Note: the PDK is modified. The flow below ran on IHP SG13G2 with a modified .lib file, in which the cells' delays, pin capacitances and power were randomly rescaled. The results are therefore not those of the original IHP SG13G2. The other PDK files (.lef, .gds, wire RC) are unchanged.

==> config.mk <==
export PLATFORM = ihp-sg13g2
export DESIGN_NAME = mem_arbiter
export DESIGN_NICKNAME = d
export VERILOG_FILES = /design/src/rtl/mem_arb_pkg.sv /design/src/rtl/mem_arb_pick.sv /design/src/rtl/mem_arbiter.sv
export SDC_FILE = /design/constraint.sdc
export NUM_CORES = 1
export LEC_CHECK = 0
export BUFFER_PORTS_ARGS = -buffer_cell sg13g2_buf_4
export CORE_MARGIN = 20
export CORE_UTILIZATION = 30
export CTS_CLUSTER_SIZE = 6
export DETAILED_ROUTE_END_ITERATION = 6
export HOLD_SLACK_MARGIN = 0.02
export LIB_FILES = /design/modified/sg13g2_stdcell_typ_1p20V_25C.lib
export PLACE_DENSITY = 0.59
export SLEW_MARGIN = 20
export SYNTH_ARGS = -nofsm -noshare
export SYNTH_HDL_FRONTEND = slang
export SYNTH_SLANG_ARGS = --single-unit
==> constraint.sdc <==
create_clock -name clk -period 2.55 [get_ports clk]
set_input_delay 0.3825 -clock clk [delete_from_list [all_inputs] [get_ports clk]]
set_output_delay 0.3825 -clock clk [all_outputs]
set_load 0.01 [all_outputs]
==> src/rtl/mem_arb_pkg.sv <==
// Shared types and helpers for the memory arbiter.
// MEM_ARB_RR_EN (optional define) selects round-robin arbitration instead of data-first priority.
package mem_arb_pkg;

  typedef enum logic [1:0] {
    IDLE   = 2'd0,
    ACCESS = 2'd1,
    RESP   = 2'd2
  } state_e;

  typedef enum logic {
    OWN_IF = 1'b0,
    OWN_D  = 1'b1
  } owner_e;

  function automatic logic addr_in_range(input logic [31:0] addr, input int unsigned depth);
    return addr < depth;
  endfunction

endpackage

==> src/rtl/mem_arb_pick.sv <==
// Combinational winner select between the fetch and data ports.
// MEM_ARB_RR_EN defined: round-robin on contention; undefined: data port always wins.
module mem_arb_pick
  import mem_arb_pkg::*;
(
  input  logic if_req_i,
  input  logic d_req_i,
`ifdef MEM_ARB_RR_EN
  input  logic last_d_i,
`endif
  output logic any_o,
  output logic win_d_o
);

  owner_e win;

  always_comb begin
    any_o = if_req_i | d_req_i;
`ifdef MEM_ARB_RR_EN
    if (if_req_i && d_req_i) begin
      win = (owner_e'(last_d_i) == OWN_D) ? OWN_IF : OWN_D;
    end else begin
      win = d_req_i ? OWN_D : OWN_IF;
    end
`else
    win = d_req_i ? OWN_D : OWN_IF;
`endif
    win_d_o = (win == OWN_D);
  end

endmodule

==> src/rtl/mem_arbiter.sv <==
// Single-port memory arbiter: fetch and data ports share one memory, one access per 3 cycles.
// MEM_ARB_RR_EN (optional define) enables round-robin with a last-winner register.
module mem_arbiter
  import mem_arb_pkg::*;
#(
  parameter int DATA_W = 32,
  parameter int ADDR_W = 10,
  parameter int DEPTH  = 128
) (
  input  logic              clk,
  input  logic              rst_n,
  input  logic              if_req,
  input  logic [ADDR_W-1:0] if_addr,
  output logic              if_gnt,
  output logic              if_rvalid,
  output logic [DATA_W-1:0] if_rdata,
  output logic              if_err,
  input  logic              d_req,
  input  logic              d_we,
  input  logic [ADDR_W-1:0] d_addr,
  input  logic [DATA_W-1:0] d_wdata,
  output logic              d_gnt,
  output logic              d_rvalid,
  output logic [DATA_W-1:0] d_rdata,
  output logic              d_err,
  output logic [ADDR_W-1:0] mem_addr,
  output logic [DATA_W-1:0] mem_wdata,
  output logic              mem_we,
  input  logic [DATA_W-1:0] mem_rdata,
  output logic              busy
);

  state_e            state_q;
  owner_e            owner_q;
  logic              we_q, ok_q;
  logic [ADDR_W-1:0] mem_addr_q;
  logic [DATA_W-1:0] mem_wdata_q;
  logic              mem_we_q;
  logic              if_rvalid_q, d_rvalid_q, if_err_q, d_err_q;
  logic [DATA_W-1:0] if_rdata_q, d_rdata_q;

  logic              any_req, win_d, grant;
  logic [ADDR_W-1:0] addr_d;
  logic              ok_d, we_d;
  logic [DATA_W-1:0] rdata_d;

`ifdef MEM_ARB_RR_EN
  logic last_d_q;

  always_ff @(posedge clk or negedge rst_n) begin
    if (!rst_n) begin
      last_d_q <= 1'b0;
    end else if (grant) begin
      last_d_q <= win_d;
    end
  end
`endif

  mem_arb_pick u_pick (
    .if_req_i (if_req),
    .d_req_i  (d_req),
`ifdef MEM_ARB_RR_EN
    .last_d_i (last_d_q),
`endif
    .any_o    (any_req),
    .win_d_o  (win_d)
  );

  // Grant is combinational so the requester sees it in the same IDLE cycle; gated during reset.
  assign grant   = rst_n && (state_q == IDLE) && any_req;
  assign if_gnt  = grant && !win_d;
  assign d_gnt   = grant && win_d;
  assign addr_d  = win_d ? d_addr : if_addr;
  assign ok_d    = addr_in_range(32'(addr_d), DEPTH);
  assign we_d    = win_d && d_we;
  assign rdata_d = (ok_q && !we_q) ? mem_rdata : '0;

  always_ff @(posedge clk or negedge rst_n) begin
    if (!rst_n) begin
      state_q     <= IDLE;
      owner_q     <= OWN_IF;
      we_q        <= 1'b0;
      ok_q        <= 1'b0;
      mem_addr_q  <= '0;
      mem_wdata_q <= '0;
      mem_we_q    <= 1'b0;
      if_rvalid_q <= 1'b0;
      d_rvalid_q  <= 1'b0;
      if_err_q    <= 1'b0;
      d_err_q     <= 1'b0;
      if_rdata_q  <= '0;
      d_rdata_q   <= '0;
    end else begin
      case (state_q)
        IDLE: begin
          if (any_req) begin
            state_q     <= ACCESS;
            owner_q     <= win_d ? OWN_D : OWN_IF;
            we_q        <= we_d;
            ok_q        <= ok_d;
            mem_addr_q  <= addr_d;
            mem_wdata_q <= win_d ? d_wdata : '0;
            mem_we_q    <= we_d && ok_d;
          end
        end
        ACCESS: begin
          // mem_rdata was refreshed on the mid-cycle negedge for mem_addr_q
          state_q     <= RESP;
          mem_we_q    <= 1'b0;
          if_rvalid_q <= (owner_q == OWN_IF);
          d_rvalid_q  <= (owner_q == OWN_D);
          if_err_q    <= (owner_q == OWN_IF) && !ok_q;
          d_err_q     <= (owner_q == OWN_D) && !ok_q;
          if_rdata_q  <= (owner_q == OWN_IF) ? rdata_d : '0;
          d_rdata_q   <= (owner_q == OWN_D) ? rdata_d : '0;
        end
        RESP: begin
          state_q     <= IDLE;
          if_rvalid_q <= 1'b0;
          d_rvalid_q  <= 1'b0;
          if_err_q    <= 1'b0;
          d_err_q     <= 1'b0;
          if_rdata_q  <= '0;
          d_rdata_q   <= '0;
        end
        default: state_q <= IDLE;
      endcase
    end
  end

  assign mem_addr  = mem_addr_q;
  assign mem_wdata = mem_wdata_q;
  assign mem_we    = mem_we_q;
  assign if_rvalid = if_rvalid_q;
  assign if_rdata  = if_rdata_q;
  assign if_err    = if_err_q;
  assign d_rvalid  = d_rvalid_q;
  assign d_rdata   = d_rdata_q;
  assign d_err     = d_err_q;
  assign busy      = (state_q != IDLE);

endmodule
==> ihp-sg13g2_excerpts/config.mk <==
# Some lines of ihp-sg13g2/config.mk
# The design's config.mk overrides what is set with ?=.
export DONT_USE_CELLS += \
sg13g2_lgcp_1 \
sg13g2_sighold \
sg13g2_slgcp_1 \
sg13g2_dfrbp_2
export IO_PLACER_V ?= Metal2
export IO_PLACER_H ?= Metal3
export MIN_ROUTING_LAYER    ?= Metal2
export MAX_ROUTING_LAYER    ?= Metal5
==> ihp-sg13g2_excerpts/tech.lef <==
# Some lines of ihp-sg13g2/lef/sg13g2_tech.lef
LAYER Metal2
  TYPE ROUTING ;
  DIRECTION VERTICAL ;
  PITCH 0.48 ;
  WIDTH 0.20 ;
END Metal2
LAYER Metal3
  TYPE ROUTING ;
  DIRECTION HORIZONTAL ;
  PITCH 0.42 ;
  WIDTH 0.20 ;
END Metal3
LAYER Metal4
  TYPE ROUTING ;
  DIRECTION VERTICAL ;
  PITCH 0.48 ;
  WIDTH 0.20 ;
END Metal4
LAYER Metal5
  TYPE ROUTING ;
  DIRECTION HORIZONTAL ;
  PITCH 0.42 ;
  WIDTH 0.20 ;
END Metal5
# Some lines of ihp-sg13g2/lef/sg13g2_stdcell.lef
SITE CoreSite
  CLASS CORE ;
  SIZE 0.48 BY 3.78 ;
END CoreSite
==> ihp-sg13g2_excerpts/setRC.tcl <==
# Some lines of ihp-sg13g2/setRC.tcl
# Resistance in kohm and capacitance in pF, per um of wire. Final timing uses extracted values instead.
set_layer_rc -layer Metal2 -resistance 2.53519E-03 -capacitance 1.69121E-04
set_layer_rc -layer Metal3 -resistance 1.54329E-03 -capacitance 1.82832E-04
set_layer_rc -layer Metal4 -resistance 6.31424E-04 -capacitance 1.66454E-04
set_layer_rc -layer Metal5 -resistance 6.84051E-04 -capacitance 8.57431E-05
set_wire_rc -signal -resistance 2.07259E-03 -capacitance 1.73072E-04
set_wire_rc -clock -resistance 2.48603E-03 -capacitance 1.44812E-04
==> ihp-sg13g2_excerpts/modified/cells.lib <==
/* modified .lib: these are not the original PDK's values */
/* Excerpt of the modified library that the flow read. Cells: for some kinds of gate, the type with
   the most instances after synthesis (run 1). It also covers part of the worst setup path after
   layout (run 1). Some of that path's arcs have their delay table, with only the index points near
   the path's slews and loads. The other tables are samples, cut to their first index points.
   Everything else is left out. */
/* /design/modified/sg13g2_stdcell_typ_1p20V_25C.lib (modified) */
library (sg13g2_stdcell_typ_1p20V_25C) {
  delay_model : table_lookup;
  capacitive_load_unit (1,pf);
  leakage_power_unit : "1pW";
  time_unit : "1ns";
  voltage_unit : "1V";
  nom_voltage : 1.2;
  power_lut_template (POWER_7x7ds1) {
    variable_1 : input_transition_time;
    variable_2 : total_output_net_capacitance;
  }
  lu_table_template (TIMING_DELAY_7x7ds1) {
    variable_1 : input_net_transition;
    variable_2 : total_output_net_capacitance;
  }
  power_lut_template (passive_POWER_7x1ds1) {
    variable_1 : input_transition_time;
  }
  cell (sg13g2_a21o_1) {
    area : 12.7008;
    cell_leakage_power : 353;
    pin (X) {
      direction : "output";
      function : "((A1*A2)+B1)";
      max_capacitance : 0.3;
      timing () {
        related_pin : "A1";
        timing_sense : positive_unate;
        timing_type : combinational;
        cell_rise (TIMING_DELAY_7x7ds1) {
          index_1 ("0.0186, 0.0966");
          index_2 ("0.001, 0.0234, 0.039");
          values ( \
            "0.0848071, 0.159033, 0.205247", \
            "0.122475, 0.196832, 0.243024" \
          );
        }
      }
    }
    pin (A1) {
      direction : "input";
      capacitance : 0.00315239;
    }
    pin (A2) {
      direction : "input";
      capacitance : 0.00325651;
    }
    pin (B1) {
      direction : "input";
      capacitance : 0.00305269;
    }
  }
  cell (sg13g2_buf_1) {
    area : 7.2576;
    cell_leakage_power : 281.308;
    pin (X) {
      direction : "output";
      function : "A";
      max_capacitance : 0.3;
    }
    pin (A) {
      direction : "input";
      capacitance : 0.002535;
    }
  }
  cell (sg13g2_buf_2) {
    area : 9.072;
    pin (X) {
      direction : "output";
      function : "A";
      max_capacitance : 0.6;
      timing () {
        related_pin : "A";
        timing_sense : positive_unate;
        timing_type : combinational;
        cell_rise (TIMING_DELAY_7x7ds1) {
          index_1 ("0.0966, 0.174, 0.3294, 0.6408");
          index_2 ("0.001, 0.0468");
          values ( \
            "0.148678, 0.26191", \
            "0.187195, 0.302782", \
            "0.242939, 0.36525", \
            "0.31949, 0.457521" \
          );
        }
      }
    }
    pin (A) {
      direction : "input";
      capacitance : 0.00293357;
    }
  }
  cell (sg13g2_buf_4) {
    area : 14.5152;
    pin (X) {
      direction : "output";
      function : "A";
      max_capacitance : 1.2;
      timing () {
        related_pin : "A";
        timing_sense : positive_unate;
        timing_type : combinational;
        cell_rise (TIMING_DELAY_7x7ds1) {
          index_1 ("0.0966, 0.174");
          index_2 ("0.001, 0.0936");
          values ( \
            "0.178974, 0.301073", \
            "0.22589, 0.351921" \
          );
        }
      }
    }
    pin (A) {
      direction : "input";
      capacitance : 0.00414641;
    }
  }
  cell (sg13g2_dfrbpq_1) {
    area : 48.9888;
    cell_leakage_power : 903.613;
    pin (Q) {
      direction : "output";
      function : "IQ";
      max_capacitance : 0.3;
    }
    pin (CLK) {
      direction : "input";
      capacitance : 0.00340671;
      internal_power () {
        rise_power (passive_POWER_7x1ds1) {
          index_1 ("0.0186, 0.0966");
          values ( \
            "0.0152446, 0.0147115" \
          );
        }
      }
    }
    pin (D) {
      direction : "input";
      capacitance : 0.00174613;
    }
    pin (RESET_B) {
      direction : "input";
      capacitance : 0.00625659;
    }
    ff (IQ,IQN) {
      clear : "RESET_B'";
      clocked_on : "CLK";
      next_state : "D";
    }
  }
  cell (sg13g2_dfrbpq_2) {
    area : 50.8032;
    pin (Q) {
      direction : "output";
      function : "IQ";
      max_capacitance : 0.6;
      timing () {
        related_pin : "CLK";
        timing_sense : non_unate;
        timing_type : rising_edge;
        cell_fall (TIMING_DELAY_7x7ds1) {
          index_1 ("0.0186, 0.0966");
          index_2 ("0.001, 0.0468");
          values ( \
            "0.25353, 0.348337", \
            "0.310647, 0.405344" \
          );
        }
      }
    }
    pin (CLK) {
      direction : "input";
      capacitance : 0.00341824;
    }
    pin (D) {
      direction : "input";
      capacitance : 0.00175063;
    }
    pin (RESET_B) {
      direction : "input";
      capacitance : 0.00631079;
    }
    ff (IQ,IQN) {
      clear : "RESET_B'";
      clocked_on : "CLK";
      next_state : "D";
    }
  }
  cell (sg13g2_inv_1) {
    area : 5.4432;
    cell_leakage_power : 84.4243;
    pin (Y) {
      direction : "output";
      function : "!(A)";
      max_capacitance : 0.3;
      timing () {
        related_pin : "A";
        timing_sense : negative_unate;
        timing_type : combinational;
        cell_rise (TIMING_DELAY_7x7ds1) {
          index_1 ("0.0186, 0.0966, 0.174");
          index_2 ("0.001, 0.0234, 0.039");
          values ( \
            "0.0401012, 0.165549, 0.249867", \
            "0.0776751, 0.248389, 0.336067", \
            "0.0964456, 0.314009, 0.411912" \
          );
        }
      }
    }
    pin (A) {
      direction : "input";
      capacitance : 0.00283878;
    }
  }
  cell (sg13g2_mux2_1) {
    area : 18.144;
    cell_leakage_power : 433.557;
    pin (X) {
      direction : "output";
      function : "(!S*A0)+(S*A1)";
      max_capacitance : 0.3;
      timing () {
        related_pin : "A0";
        timing_sense : positive_unate;
        timing_type : combinational;
        cell_rise (TIMING_DELAY_7x7ds1) {
          index_1 ("0.0186, 0.0966, 0.174");
          index_2 ("0.001, 0.0234");
          values ( \
            "0.143083, 0.270982", \
            "0.207401, 0.335903", \
            "0.251169, 0.381288" \
          );
        }
      }
    }
    pin (A0) {
      direction : "input";
      capacitance : 0.00333666;
    }
    pin (A1) {
      direction : "input";
      capacitance : 0.00346153;
    }
    pin (S) {
      direction : "input";
      capacitance : 0.00606037;
    }
  }
  cell (sg13g2_nand2_1) {
    area : 7.2576;
    cell_leakage_power : 193.365;
    pin (Y) {
      direction : "output";
      function : "!(A*B)";
      max_capacitance : 0.3;
      timing () {
        related_pin : "B";
        timing_sense : negative_unate;
        timing_type : combinational;
        cell_fall (TIMING_DELAY_7x7ds1) {
          index_1 ("0.0186, 0.0966, 0.174, 0.3294");
          index_2 ("0.001, 0.0234, 0.039");
          values ( \
            "0.0557468, 0.203798, 0.305056", \
            "0.0949141, 0.262445, 0.36495", \
            "0.117614, 0.312211, 0.419763", \
            "0.14681, 0.393662, 0.514673" \
          );
        }
      }
      internal_power () {
        related_pin : "B";
        rise_power (POWER_7x7ds1) {
          index_1 ("0.0186, 0.0966");
          index_2 ("0.001, 0.0234");
          values ( \
            "0.00178388, 0.0019188", \
            "0.00164437, 0.00179431" \
          );
        }
      }
    }
    pin (A) {
      direction : "input";
      capacitance : 0.00395372;
    }
    pin (B) {
      direction : "input";
      capacitance : 0.00408002;
    }
  }
  cell (sg13g2_nor2_1) {
    area : 7.2576;
    pin (Y) {
      direction : "output";
      function : "!(A+B)";
      max_capacitance : 0.3;
      timing () {
        related_pin : "B";
        timing_sense : negative_unate;
        timing_type : combinational;
        cell_rise (TIMING_DELAY_7x7ds1) {
          index_1 ("0.0966, 0.174");
          index_2 ("0.001, 0.0234");
          values ( \
            "0.100307, 0.349483", \
            "0.12156, 0.406692" \
          );
        }
      }
    }
    pin (A) {
      direction : "input";
      capacitance : 0.0040441;
    }
    pin (B) {
      direction : "input";
      capacitance : 0.00388235;
    }
  }
  cell (sg13g2_nor2_2) {
    area : 10.8864;
    pin (Y) {
      direction : "output";
      function : "!(A+B)";
      max_capacitance : 0.3;
      timing () {
        related_pin : "A";
        timing_sense : negative_unate;
        timing_type : combinational;
        cell_rise (TIMING_DELAY_7x7ds1) {
          index_1 ("0.0186, 0.0966, 0.174");
          index_2 ("0.001, 0.0234");
          values ( \
            "0.0677587, 0.182669", \
            "0.107892, 0.235465", \
            "0.128295, 0.276456" \
          );
        }
      }
    }
    pin (A) {
      direction : "input";
      capacitance : 0.00771842;
    }
    pin (B) {
      direction : "input";
      capacitance : 0.00745375;
    }
  }
  cell (sg13g2_nor2b_1) {
    area : 9.072;
    cell_leakage_power : 367.328;
    pin (Y) {
      direction : "output";
      function : "!(A+!B_N)";
      max_capacitance : 0.3;
    }
    pin (A) {
      direction : "input";
      capacitance : 0.00388823;
    }
    pin (B_N) {
      direction : "input";
      capacitance : 0.00301369;
    }
  }
  cell (sg13g2_o21ai_1) {
    area : 9.072;
    cell_leakage_power : 272.276;
    pin (Y) {
      direction : "output";
      function : "!((A1+A2)*B1)";
      max_capacitance : 0.3;
      timing () {
        related_pin : "A1";
        timing_sense : negative_unate;
        timing_type : combinational;
        cell_rise (TIMING_DELAY_7x7ds1) {
          index_1 ("0.0186, 0.0966, 0.174");
          index_2 ("0.001, 0.0234, 0.039");
          values ( \
            "0.117641, 0.393584, 0.582532", \
            "0.167813, 0.450616, 0.640063", \
            "0.200436, 0.499426, 0.689566" \
          );
        }
      }
      internal_power () {
        related_pin : "B1";
        rise_power (POWER_7x7ds1) {
          index_1 ("0.0186, 0.0966, 0.174");
          index_2 ("0.001, 0.0234");
          values ( \
            "0.00132913, 0.00173218", \
            "0.00120876, 0.00154695", \
            "0.00132513, 0.00143342" \
          );
        }
      }
    }
    pin (A1) {
      direction : "input";
      capacitance : 0.00441673;
    }
    pin (A2) {
      direction : "input";
      capacitance : 0.00437619;
    }
    pin (B1) {
      direction : "input";
      capacitance : 0.00420462;
    }
  }
  cell (sg13g2_xnor2_1) {
    area : 14.5152;
    cell_leakage_power : 516.133;
    pin (Y) {
      direction : "output";
      function : "!(A^B)";
      max_capacitance : 0.3;
      timing () {
        related_pin : "A";
        timing_sense : non_unate;
        timing_type : combinational;
        cell_rise (TIMING_DELAY_7x7ds1) {
          index_1 ("0.0186, 0.0966, 0.174");
          index_2 ("0.001, 0.0234");
          values ( \
            "0.069627, 0.238611", \
            "0.10488, 0.279786", \
            "0.12678, 0.31535" \
          );
        }
      }
    }
    pin (A) {
      direction : "input";
      capacitance : 0.00792672;
    }
    pin (B) {
      direction : "input";
      capacitance : 0.00717452;
    }
  }
}
Results with the modified .lib:
The excerpt's cells in the synthesized netlist (run 1)
{"cell": "dfrbpq_1", "n": 116, "area_um2": 5682.7}
{"cell": "nand2_1", "n": 104, "area_um2": 754.8}
{"cell": "o21ai_1", "n": 102, "area_um2": 925.3}
{"cell": "inv_1", "n": 36, "area_um2": 196.0}
{"cell": "mux2_1", "n": 21, "area_um2": 381.0}
{"cell": "buf_1", "n": 17, "area_um2": 123.4}
{"cell": "buf_2", "n": 10, "area_um2": 90.7}
{"cell": "nor2b_1", "n": 4, "area_um2": 36.3}
{"cell": "nor2_1", "n": 3, "area_um2": 21.8}
{"cell": "buf_4", "n": 1, "area_um2": 14.5}
{"cell": "xnor2_1", "n": 1, "area_um2": 14.5}
{"cell": "a21o_1", "n": 1, "area_um2": 12.7}
{"cell": "nor2_2", "n": 1, "area_um2": 10.9}
{"cell": "types not in the excerpt (5)", "n": 39, "area_um2": 375.6}
{"cell": "all cells", "n": 456, "area_um2": 8640.2}

Worst setup path after layout (run 1), arc by arc
Loads are pin plus wire capacitance. Wire resistance can move a delay away from a plain table lookup.
{"block": "layout_launch", "kind": "reg-to-output", "launch_clock_arrival_ns": 0.6618}
{"cell": "dfrbpq_2", "arc": "CLK to Q", "edge_in_out": "rise to fall", "wire_delay_in_ns": 0.0000, "input_slew_ns": 0.0385, "fanout": 4, "load_cap_pF": 0.0288, "cell_delay_ns": 0.3253}
{"cell": "nor2_2", "arc": "A to Y", "edge_in_out": "fall to rise", "wire_delay_in_ns": 0.0005, "input_slew_ns": 0.0860, "fanout": 3, "load_cap_pF": 0.0199, "cell_delay_ns": 0.2082}
{"cell": "buf_2", "arc": "A to X", "edge_in_out": "rise to rise", "wire_delay_in_ns": 0.0000, "input_slew_ns": 0.1780, "fanout": 6, "load_cap_pF": 0.0331, "cell_delay_ns": 0.2693}
{"cell": "nand2_1", "arc": "B to Y", "edge_in_out": "rise to fall", "wire_delay_in_ns": 0.0003, "input_slew_ns": 0.1266, "fanout": 2, "load_cap_pF": 0.0098, "cell_delay_ns": 0.1739}
{"cell": "nor2_1", "arc": "B to Y", "edge_in_out": "fall to rise", "wire_delay_in_ns": 0.0000, "input_slew_ns": 0.1595, "fanout": 1, "load_cap_pF": 0.0058, "cell_delay_ns": 0.1769}
{"cell": "buf_4", "arc": "A to X", "edge_in_out": "rise to rise", "wire_delay_in_ns": 0.0001, "input_slew_ns": 0.1482, "fanout": 1, "load_cap_pF": 0.0246, "cell_delay_ns": 0.2419}
{"block": "layout_capture", "arrival_time_ns": 2.0591, "required_time_ns": 2.1675, "setup_slack_ns": 0.1084}

Results with the modified .lib:
==> summary.md, run 1 <==
The run finished, with violations left. The via count is 4293, and the required time reported for the critical path endpoint is 2170 ps. At the end of routability-driven placement, the weighted congestion stood at 0.615. The clock passes through at most 3 buffers. The clock network is responsible for 31.3% of the overall power. The logs give 1 for the number of max-fanout violations in the final report and 0 for the setup violation total in the final timing report. The final reports fail on fanout limit.

The synthesized netlist devotes 0.168% of its cell area to XOR and XNOR gates. For the net count after synthesis, the log shows 545. The run gives 116 as the number of clock sinks.

After clock tree synthesis, the clock-pin slew on the worst setup and hold paths is 40 ps. The first detailed-routing pass ran for 6 iterations. For this block, the initial DRC count from the detailed router was 182. Of all cell types, the one taking the most synthesized area is dfrbpq_1.

The total area inside the core boundary comes to 28200 sq um. The remaining global-route overflow was 0; the routed via count divided by cell count was 5.44. The sequential group share of total power is 45.9%, and the proportion of synthesized area in mux cells is 4.41%. Summed over all cells, the static leakage comes to 1880 nW. The finished cells cover 14000 sq um. Of the synthesized area, sequential elements account for 65.8%.

Summed over all nets, the switching power comes to 2.13 mW. The area of the die was 44000 sq um. The post-route Metal2 wirelength is 11400 um. Dividing the detail-routed wire length by the instance count gives 28.9 um. Dividing the final minimum period by the clock period gives 95.7%. The power per unit of standard cell area is 712 nW/um^2. TritonCTS built the clock tree. Synthesis instantiated 18 different standard cells from the library. The tools report the beginning of the worst register-to-register path as state_q[1].

For the worst slew margin relative to its limit, the log shows 72.8%. In this run the cell area of the synthesized design comes to 8640 sq um. Main flop type after synthesis: dfrbpq_1. The count of pins over their slew limit is 0, and the fraction of final layout cells with drive strength greater than 1 is 36.8%. Sorting the synthesized cells by area gives the leading types as dfrbpq_1 (66%), o21ai_1 (11%), nand2_1 (8.7%).

Setup repair after global routing could not meet its margin everywhere. The setup slack after placement is 349 ps. Worst endpoint data arrival time: 2060 ps. The floorplan has 44 rows. STA classifies the critical path endpoint as an output pin. The number of endpoints with negative hold slack in the final report is 0, and the vertical extent of the die is 210 um. The worst-case IR drop observed on VDD is 5920 uV.

The largest family of logic cells by synthesized area was simple AND/OR/NAND/NOR gates. The maximum number of pins on one net before global-route repair is 17. The worst hold path was traced through 3 stages.

The transition time at the pin with the least slew margin is 683 ps, and the maximum fanout along the worst path is 6. During I/O placement, the number of pins put on the boundary was 203. Of the post-synthesis cell area, the dominant cell type holds 65.8%. Wire length on Metal3: 11100 um.

Cell internal power was estimated by the tool at 7.83 mW. The worst hold path belongs to the class primary input to flop. The tools report the number of nets in the finished design as 868. End point of the worst hold path: mem_wdata[25]. The antenna diode count was 0; the mean instance size in the synthesized netlist was 18.9 sq um.

The endpoint identified for the worst register-to-register timing path is mem_addr[6]. The run gives 456 as the number of standard cells after synthesis. The logs give 1585 for the number of fillers in the final layout and 6.90% for the total routing usage reported by global routing. Buffer type at the clock tree root: buf_8. By startpoint and endpoint, the worst setup path is classified as flop to output pin. Max-cap violations in this run came to 0. In this run the remaining antenna-violating nets after routing total 0. After detailed routing, the number of remaining DRC violations is 0.

Of the total power, the share spent switching nets is 21.4%. The first global-routing pass estimated 34000 um of wire. The tools report the routed length on Metal4 as 295 um. Measured along the x axis, the die boundary spans 210 um. The nature of the critical path startpoint was a flop. The logs give 4609 for the number of global-route vias before repair and 0 for the initial antenna violation count. Summing the areas of all and, or, nand and nor instances in the mapped netlist gives 13.6% of the synthesized area.

Buffers placed on the I/O ports in this run total 202. For the worst-skew pair, the clock arrives at the later sink with an insertion delay of 670 ps. After layout, the minimum clock period comes to 2440 ps.

The sum of net half-perimeters after detailed placement was 18200 um; the number of levels the H-tree was split into was 5. Across all setup checks in the final design, the least slack found is 108 ps. For this configuration, the core starts out at a cell density of 30.7%. During tapcell insertion the tool placed 0 well taps. Measured in cells, the most critical reg-to-reg path has a length of 8. The peak clock frequency supported by timing came out at 410 MHz. Most numerous cell in the Yosys netlist: dfrbpq_1.

The aggregate routed wire length was 22800 um; the internal reg-to-reg setup slack was 180 ps. In this run, the combinational gates consume 22.7% of the power. By count the netlist is led by dfrbpq_1 (116), nand2_1 (104), o21ai_1 (102). The fraction of the mapped netlist area in compound gates was 10.9%; the register bit total from synthesis was 116.

Between clock sinks in the finished design, the worst skew comes to 6.68 ps. The number of warnings reported in the yosys synthesis log is 1, and the area added between synthesis and finish is 61.8%. Launch instance of the worst min-delay path: d_wdata[25].

The number of clock buffers inserted by TritonCTS was 49; the cell area reported after detailed placement was 11900 sq um.
-- power by group through the flow --
stage	sequential, mW	combinational, mW	clock [mW]
6_report	4.57	2.26	3.12
5_1_grt	4.62	2.45	3.26
4_1_cts	4.58	2.28	3.15
3_5_place_dp	4.61	2.21	0
3_3_place_gp	4.61	2.18	0
2_1_floorplan	4.64	0.871	0
-- placed cells by master (no fill, tap or decap), types with 3 or more instances in the layout --
master           n
buf_2           24
dlygate4sd3_1   21
nor2b_1          4
mux2_1          21
buf_16          16
buf_1           58
buf_4          205
nand2_1        104
dfrbpq_1       114
buf_8           38
o21ai_1        102
inv_1           35
nand3_1         33
nor2_1           3
-- worst max path at each step --
stage | to | slack [ps] | startpoint | cells past startpoint
2_1_floorplan | mem_addr[4] | 730 | state_q[1] | 5
3_3_place_gp | d_rdata[28] | 380 | ok_q | 5
3_5_place_dp | mem_wdata[24] | 350 | d_req | 6
4_1_cts | d_gnt | -4 | state_q[1] | 5
5_1_grt | d_gnt | -30 | state_q[1] | 5
6_report | d_gnt | 110 | state_q[1] | 5
-- cell families after synthesis --
group / Yosys count
AOI/OAI and AO/OA: 103
xor gates and xnor gates: 1
DFF: 116
buffers and inverters: 65
muxes: 21
and+or+nand+nor: 150
-- critical path, cell delays in order, from the launching register on --
cell      delay, ps
dfrbpq_2        330
nor2_2          210
buf_2           270
nand2_1         170
nor2_1          180
buf_4           240
-- registers in the layout, indices dropped and copies added (netlist names) --
name	flops
if_rdata	32
we_q	1
if_rvalid	1
if_err	1
state_q	2
d_rdata	32
ok_q	1
mem_we	1
owner_q	1
mem_addr	10
d_rvalid	1
d_err	1
mem_wdata	32
-- per-layer routing --
metal | GRT usage [%] | part of all wire, % | vias up
Metal1 | - | - | 2261
Metal2 | 16.1 | 50 | 1982
Metal3 | 11.9 | 49 | 48
Metal4 | 0.0301 | 1.3 | 2
Metal5 | 0 | 0.070 | -
-- per-stage QoR --
step | cells | util, % | hold slack, ps | TNS [ps] | power, mW
after floorplan | 456 | - | 503 | 0 | 5.51
after global placement | 699 | 42.3 | 486 | 0 | 6.79
after detailed placement | 699 | 42.3 | 491 | 0 | 6.83
after CTS | 783 | 49.4 | 21.7 | -3.97 | 10.0
after global routing | 789 | 49.6 | 20.5 | -28.6 | 10.3
final | 789 | 49.6 | 40.5 | 0 | 9.96
-- layout make-up --
| cell class | instances | area, sq um | area share [%] |
|---|---|---|---|
| timing repair buffer | 301 | 3970 | 28.4 |
| clock buffer | 61 | 1610 | 11.5 |
| multi-input combinational | 275 | 2520 | 18.0 |
| sequential | 116 | 5690 | 40.7 |
| inverter | 36 | 198 | 1.41 |
-- repair_timing --
action	in CTS	in global routing
hold endpoints to repair	19	2
setup buffers	4	4
pin swaps	1	2
hold buffers	19	2
setup endpoints to repair	2	20
gates resized for setup	5	4
(Power assumes the default switching activity.)
==> run 2: changes to the inputs <==
Settings changed: RECOVER_POWER from default to 100.
Results with the modified .lib:
==> run 2 against run 1 <==
  * The run still ends with fanout limit unresolved
  * Critical path depth stayed put
  * Hold slack worse by 2.8 ps
  * Core utilization is 0.89 points lower
  * Largest cell class unchanged
  * Total power is 3.0% lower
  * Sequential share of layout area is 0.75 points higher
  * Fmax is 0.77% lower
  * Die area stayed put
  * Combinational power is 11% lower
  * Setup slack worse by 19 ps
  * Count of clock-buffer cells in the layout stayed put
  * Clock skew is 0.57 ps lower
==> summary.md, run 2 (synthesized netlist as in run 1, its figures left out) <==
The count of buffers inserted at the top-level ports came out at 202 (unchanged). Clock-pin transition on the worst setup and hold timing paths: 40 ps (about the same). The tools report the number of fillers in the final layout as 1612 (+1.7%). The aggregate routed wire length was 22800 um (about the same). The remaining global-route overflow was 0 (unchanged); the initial antenna violation count was 0 (unchanged). The run gives 9.66 mW (-3.0%) as the sum of internal, switching and leakage power. The flow ran to the end, but the final reports show violations. For the number of clock buffers inserted by TritonCTS, the log shows 49 (unchanged). The routed via count divided by cell count is 5.52 (+1.5%).

The run gives 2510 sq um (-0.29%) as the area of combinational cells with multiple inputs. The number of clock sinks is 116 (unchanged), and the Metal4 track demand over resource in global routing is 0.0301% (unchanged). The setup slack after placement came out at 349 ps (unchanged). The routed length on Metal4 was 301 um (+2.0%). The tools report the number of nets with antenna violations after routing as 0 (unchanged).

The chip width is 210 um (unchanged), and the fraction of final layout cells with drive strength greater than 1 is 21.4% (-15 points). The part of the cycle the worst path needs was 96.5% (+0.74 points). The area of the die is 44000 sq um (unchanged), and the shortest clock period the worst path allows after layout is 2460 ps (+18.8 ps).

The via count was 4357 (+1.5%); the worst endpoint data arrival time was 2080 ps (+20 ps). For the initial cell density of the core, the log shows 30.7% (unchanged). For the number of tap cells added at floorplan, the log shows 0 (unchanged). For the row count, the log shows 44 (unchanged). The routed wirelength normalized by instance count works out to 28.9 um (about the same). The core area came out at 28200 sq um (unchanged).

The element type at the critical path end is an output pin. Global-route wire length before repair: 34000 um (unchanged). The Metal3 track demand over resource in global routing is 11.9% (unchanged). The run gives 6.90% (unchanged) as the total routing usage reported by global routing. The max-capacitance violation count is 0 (unchanged), and the number of nets in the finished design is 868 (unchanged). The post-route Metal2 wirelength was 11500 um (+0.67%); the maximum number of pins on one net before global-route repair was 17 (unchanged). The power per unit of standard cell area was 704 nW/um^2 (-1.2%). The run gives 0 (unchanged) as the number of remaining DRC errors. The I/O pin count was 203 (unchanged). The setup path with the least slack is of type flop to output pin.

The worst hold path belongs to the class primary input to flop. The number of levels the H-tree was split into was 5 (unchanged); the number of max-fanout violations in the final report was 1 (unchanged). The buffer type at the clock tree root is buf_8. Setup repair after global routing could not meet its margin everywhere.

The placer's final routability congestion estimate is 0.615 (unchanged), and the number of global-route vias before repair is 4609 (unchanged). The setup violation total in the final timing report is 0 (unchanged), and the global-route track usage on Metal2 is 16.1% (unchanged). In this run the most used layer during global routing was Metal2. In the layout the commonest cells are dfrbpq_1 (114), nand2_1 (106), o21ai_1 (102). The area growth from synthesis to layout is 58.9%.

The finished layout cell area was 13700 sq um (-1.8%); the cell area reported after detailed placement was 11900 sq um (unchanged). For the number of buffers on the longest clock path, the log shows 3 (unchanged). Antenna diode count: 0 (unchanged). The transition time at the pin with the least slew margin came out at 577 ps (-106 ps). The count of pins over their slew limit was 0 (unchanged); the worst slew margin relative to its limit was 77.0% (+4.2 points). STA classifies the critical path startpoint as a flop. The tools report the wire length on Metal3 as 11000 um (-0.43%). The hold slack was 37.7 ps (-2.82 ps); the peak clock frequency supported by timing was 406 MHz (-0.77%). Maximum vdd ir drop: 6050 uV (+2.1%). Maximum fanout along the worst path: 6 (unchanged). The run gives 4 (-2) as the first-pass iteration count of the detailed router. The clock latency of the later-clocked register in the worst-skew pair is 670 ps (about the same), and the total negative slack is 0 ps (unchanged).

The tools report the cell leakage power as 1840 nW (-1.9%). The final reports fail on fanout limit. Number of endpoints with negative hold slack in the final report: 0 (unchanged). The tools report the setup slack of the critical path after layout as 89.6 ps (-18.8 ps).

The logs give 175 (-3.8%) for the detailed router's first-iteration violation count and 2170 ps (about the same) for the required time reported for the critical path endpoint. The vertical extent of the die was 210 um (unchanged); the worst-case clock skew was 6.11 ps (-0.571 ps). TritonCTS built the clock tree. For the sum of net half-perimeters after detailed placement, the log shows 18200 um (unchanged). The leading cell type in the layout, fill and taps excluded is dfrbpq_1. The area taken by flip-flops and latches was 5690 sq um (unchanged).
==> run 2: routing by layer <==
layer   vias up  share of wire [%]
Metal3       59                 48
Metal4        0                1.3
Metal1     2264                  -
Metal2     2034                 50
Metal5        -                  0
==> run 2: path summary, 6_finish.rpt <==
check                        startpoint       endpoint  slack [ps]  depth (start not counted)
hold / removal              d_wdata[25]  mem_wdata[25]          40                          3
setup / recovery             state_q[1]          d_gnt          90                          5
min in group asynchronous         rst_n          d_err          60                          1
setup reg to reg             state_q[1]    mem_addr[6]         170                          8
hold reg to reg            if_rdata[14]   if_rdata[14]         490                          2
max in group asynchronous         rst_n     d_rdata[6]        1090                          4
==> run 2: metrics by stage <==
step	std cells	util (%)
5_1_grt	789	48.7
2_1_floorplan	456	-
4_1_cts	783	49.4
3_5_place_dp	699	42.3
3_3_place_gp	699	42.3
6_report	789	48.7
==> run 2: cell type report <==
cell class / instances / area share [%]
clock buffers: 61 / 11.7
inverters: 36 / 1.44
repair buffers: 301 / 27.1
multi-input cells: 275 / 18.3
flip-flops and latches: 116 / 41.4
==> run 2: what timing repair did <==
action                                  in CTS  in global routing
pin swaps                                    1                  2
endpoints found under the hold margin       19                  2
hold buffers                                19                  2
cloned                                       0                  0
resized for setup                            5                  4
setup buffers                                4                  4
endpoints found under the setup margin       2                 20
==> run 2: critical path, stage by stage, from the launching register on <==
cell,delay [ps]
dfrbpq_2,330
nor2_2,210
buf_2,270
nand2_1,180
nor2_1,180
buf_4,240
==> run 2: power breakdown <==
part           internal (mW)  switching, mW
clock network           2.32          0.794
registers               4.36          0.175
logic                  0.898           1.11
==> run 3: changes to the inputs <==
Settings changed: CORE_ASPECT_RATIO from default to 1.5, PLACE_DENSITY 0.59 to 0.58, SYNTH_HIERARCHICAL from default to 1.
Results with the modified .lib:
==> run 3 against run 2 <==
  * The run still ends with fanout limit unresolved
  * Hold slack better by 36 ps
  * Final area shrank 2.0%
  * Clock power about the same
  * Sequential power about the same
  * Die area grew 2.3%
  * Area after synthesis rose by 2.1%
  * Via count shrank 9.1%
  * Global-route usage is 0.22 points lower
==> summary.md, run 3 <==
For the number of levels the H-tree was split into, the log shows 5 (unchanged). Setup repair after global routing left no endpoint under its margin. The worst slew margin relative to its limit came out at 82.1% (+5.2 points). The number of clock sinks was 116 (unchanged).

The run gives 1990 ps (-90 ps) as the worst endpoint data arrival time. The buffer type at the clock tree root was buf_8. The shortest clock period the worst path allows after layout is 2370 ps (-89.5 ps), and the sum of internal, switching and leakage power is 9.55 mW (-1.2%). For the aggregate routed wire length, the log shows 21900 um (-4.0%). The commonest cells after synthesis are dfrbpq_1 (116), nand2_1 (103), o21ai_1 (68). The element type at the critical path end was an output pin.

TritonCTS built the clock tree. The worst-case clock skew was 9.29 ps (+3.18 ps). The tools report the count of pins over their slew limit as 0 (unchanged).

In this run the critical register-to-register path is launched from state_q[0]. The number of max-fanout violations in the final report is 1 (unchanged), and the initial antenna violation count is 0 (unchanged). The tools report the total of hold buffers inserted after clock tree synthesis as 0 (-19).

The run gives 163 (-6.9%) as the detailed router's first-iteration violation count. The core area is 28500 sq um (+1.2%), and the finished layout cell area is 13500 sq um (-2.0%). The number of remaining DRC errors was 0 (unchanged); the count of buffers inserted at the top-level ports was 202 (unchanged). The number of tap cells added at floorplan is 0 (unchanged), and the vertical extent of the die is 250 um (+19%). For the number of standard cells after synthesis, the log shows 421 (-7.7%).

The run finished, with violations left. The area added between synthesis and finish was 52.5%; the post-synthesis sequential area ratio was 64.4% (-1.4 points). For the peak clock frequency supported by timing, the log shows 422 MHz (+3.8%). The leading cell type in the layout, fill and taps excluded was dfrbpq_1. The logs give 0 (unchanged) for the number of nets with antenna violations after routing and 1890 nW (+2.9%) for the cell leakage power. For the maximum number of pins on one net before global-route repair, the log shows 17 (unchanged).

The clock-pin transition on the worst setup and hold timing paths works out to 40 ps (about the same). The kind of critical path is flop to output pin. In the post-synthesis netlist, the biggest area contributors are dfrbpq_1 (64%), mux2_1 (11%), nand2_1 (8.5%).

The final reports fail on fanout limit. Total routing usage reported by global routing: 6.68% (-0.22 points). Launch instance of the worst min-delay path: mem_rdata[3]. The maximum vdd ir drop was 14600 uV (+140%); the total negative slack was 0 ps (unchanged).

The worst setup path is launched from a flop. The tightest min-delay check is of the primary input to flop type. The total standard cell area after synthesis is 8820 sq um (+2.1%), and the register bit total from synthesis is 116 (unchanged).

The tools report the clock latency of the later-clocked register in the worst-skew pair as 660 ps (about the same). The run gives 2170 ps (about the same) as the required time reported for the critical path endpoint. Yosys instantiated no cell more often than dfrbpq_1. The chip width works out to 180 um (-14%). The global-route wire length before repair is 33300 um (-2.0%).

The first-pass iteration count of the detailed router was 4 (unchanged). The antenna diode count came out at 0 (unchanged). The tools report the remaining global-route overflow as 0 (unchanged). The setup violation total in the final timing report is 0 (unchanged), and the part of the cycle the worst path needs is 93.0% (-3.5 points). The mean instance size in the synthesized netlist was 21.0 sq um (+11%). The row count is 54 (+23%), and the number of clock buffers inserted by TritonCTS is 49 (unchanged).

The launch point of the worst path was state_q[0]. The fraction of the core area covered by cells at the end of the flow was 47.2% (-1.5 points); the number of warnings reported in the yosys synthesis log was 4 (+3). The routed wirelength normalized by instance count came out at 30.6 um (+5.8%).

The area of the die was 45000 sq um (+2.3%); the net count after synthesis was 510 (-6.4%). In the layout the commonest cells are dfrbpq_1 (116), nand2_1 (102), dlygate4sd2_1 (101). The I/O pin count is 203 (unchanged).

The maximum fanout along the worst path was 5 (-1); the max-capacitance violation count was 0 (unchanged). The run gives 12000 sq um (+0.56%) as the cell area reported after detailed placement. The transition time at the pin with the least slew margin is 448 ps (-130 ps). The tools report the number of global-route vias before repair as 4382 (-4.9%). Number of distinct library cells after synthesis: 24 (+6). Cell type with the largest total area after synthesis: dfrbpq_1. The run gives 0.581 (-5.5%) as the placer's final routability congestion estimate. The number of endpoints with negative hold slack in the final report is 0 (unchanged). For the initial cell density of the core, the log shows 30.9% (+0.28 points). The power per unit of standard cell area works out to 710 nW/um^2 (+0.87%). The fraction of final layout cells with drive strength greater than 1 came out at 21.9% (+0.51 points). The logs give 3962 (-9.1%) for the via count and 3 (unchanged) for the number of buffers on the longest clock path.

In the synthesized netlist the dominant register cell turns out to be dfrbpq_1. The sum of net half-perimeters after detailed placement came out at 17600 um (-3.0%). The area share of the largest cell type after synthesis was 64.4% (-1.4 points); the routed via count divided by cell count was 5.53 (+0.21%).

For the number of nets in the finished design, the log shows 795 (-8.4%).
run 3: logic make-up after synthesis:
kind of cell,synth area share [%]
simple gates,13.3
compound gates,7.14
mux,11.3
flops,64.4
xor+xnor,0.165
buf+inv,3.62
run 3: what timing repair did:
item                                    4_1_cts  5_1_grt
cloned                                        0        0
endpoints found under the setup margin        1        1
resized for setup                             1        1
pin swaps                                     0        1
setup buffers                                 0        1
hold endpoints to repair                      0        0
run 3: path summary, 6_finish.rpt:
kind,slack (ps),to,depth (start not counted)
max,180,d_gnt,5
min,70,if_rdata[3],3
max reg2reg,250,d_rdata[14],5
min reg2reg,490,d_rdata[4],2
max in group asynchronous,790,d_rdata[16],4
min in group asynchronous,680,d_rdata[29],2
run 3: power by group:
group          internal [mW]  switching, mW
Clock                   2.32          0.808
Combinational          0.919          0.945
Sequential              4.36          0.189
run 3: layout make-up:
type / instances / area (sq um)
clock buffer: 61 / 1610
sequential: 116 / 5680
inverter: 3 / 21.8
multi-input combinational: 274 / 2820
fill: 1631 / 15100
timing repair buffer: 262 / 3310
run 3: through the flow:
step | std cells | worst slack [ps] | hold WS (ps)
floorplan | 421 | 693 | 503
global placement | 654 | 309 | 483
detailed placement | 654 | 233 | 496
CTS | 715 | 6.22 | 30.7
global route | 716 | 34.3 | 31.9
finish | 716 | 179 | 73.9
run 3: layer usage:
metal	wire length, um	share of wire [%]	global-route usage [%]	up-vias
Metal2	12000	55	17.2	1833
Metal4	255	1.2	0	0
Metal5	0	0	0	-
Metal3	9660	44	10.4	45
Metal1	-	-	-	2084
run 3: worst max-delay path, stage by stage, from the launching register on:
cell      delay, ps
dfrbpq_1        340
nor2_2          190
nand2_2         190
inv_4           110
and3_1          290
buf_4           200
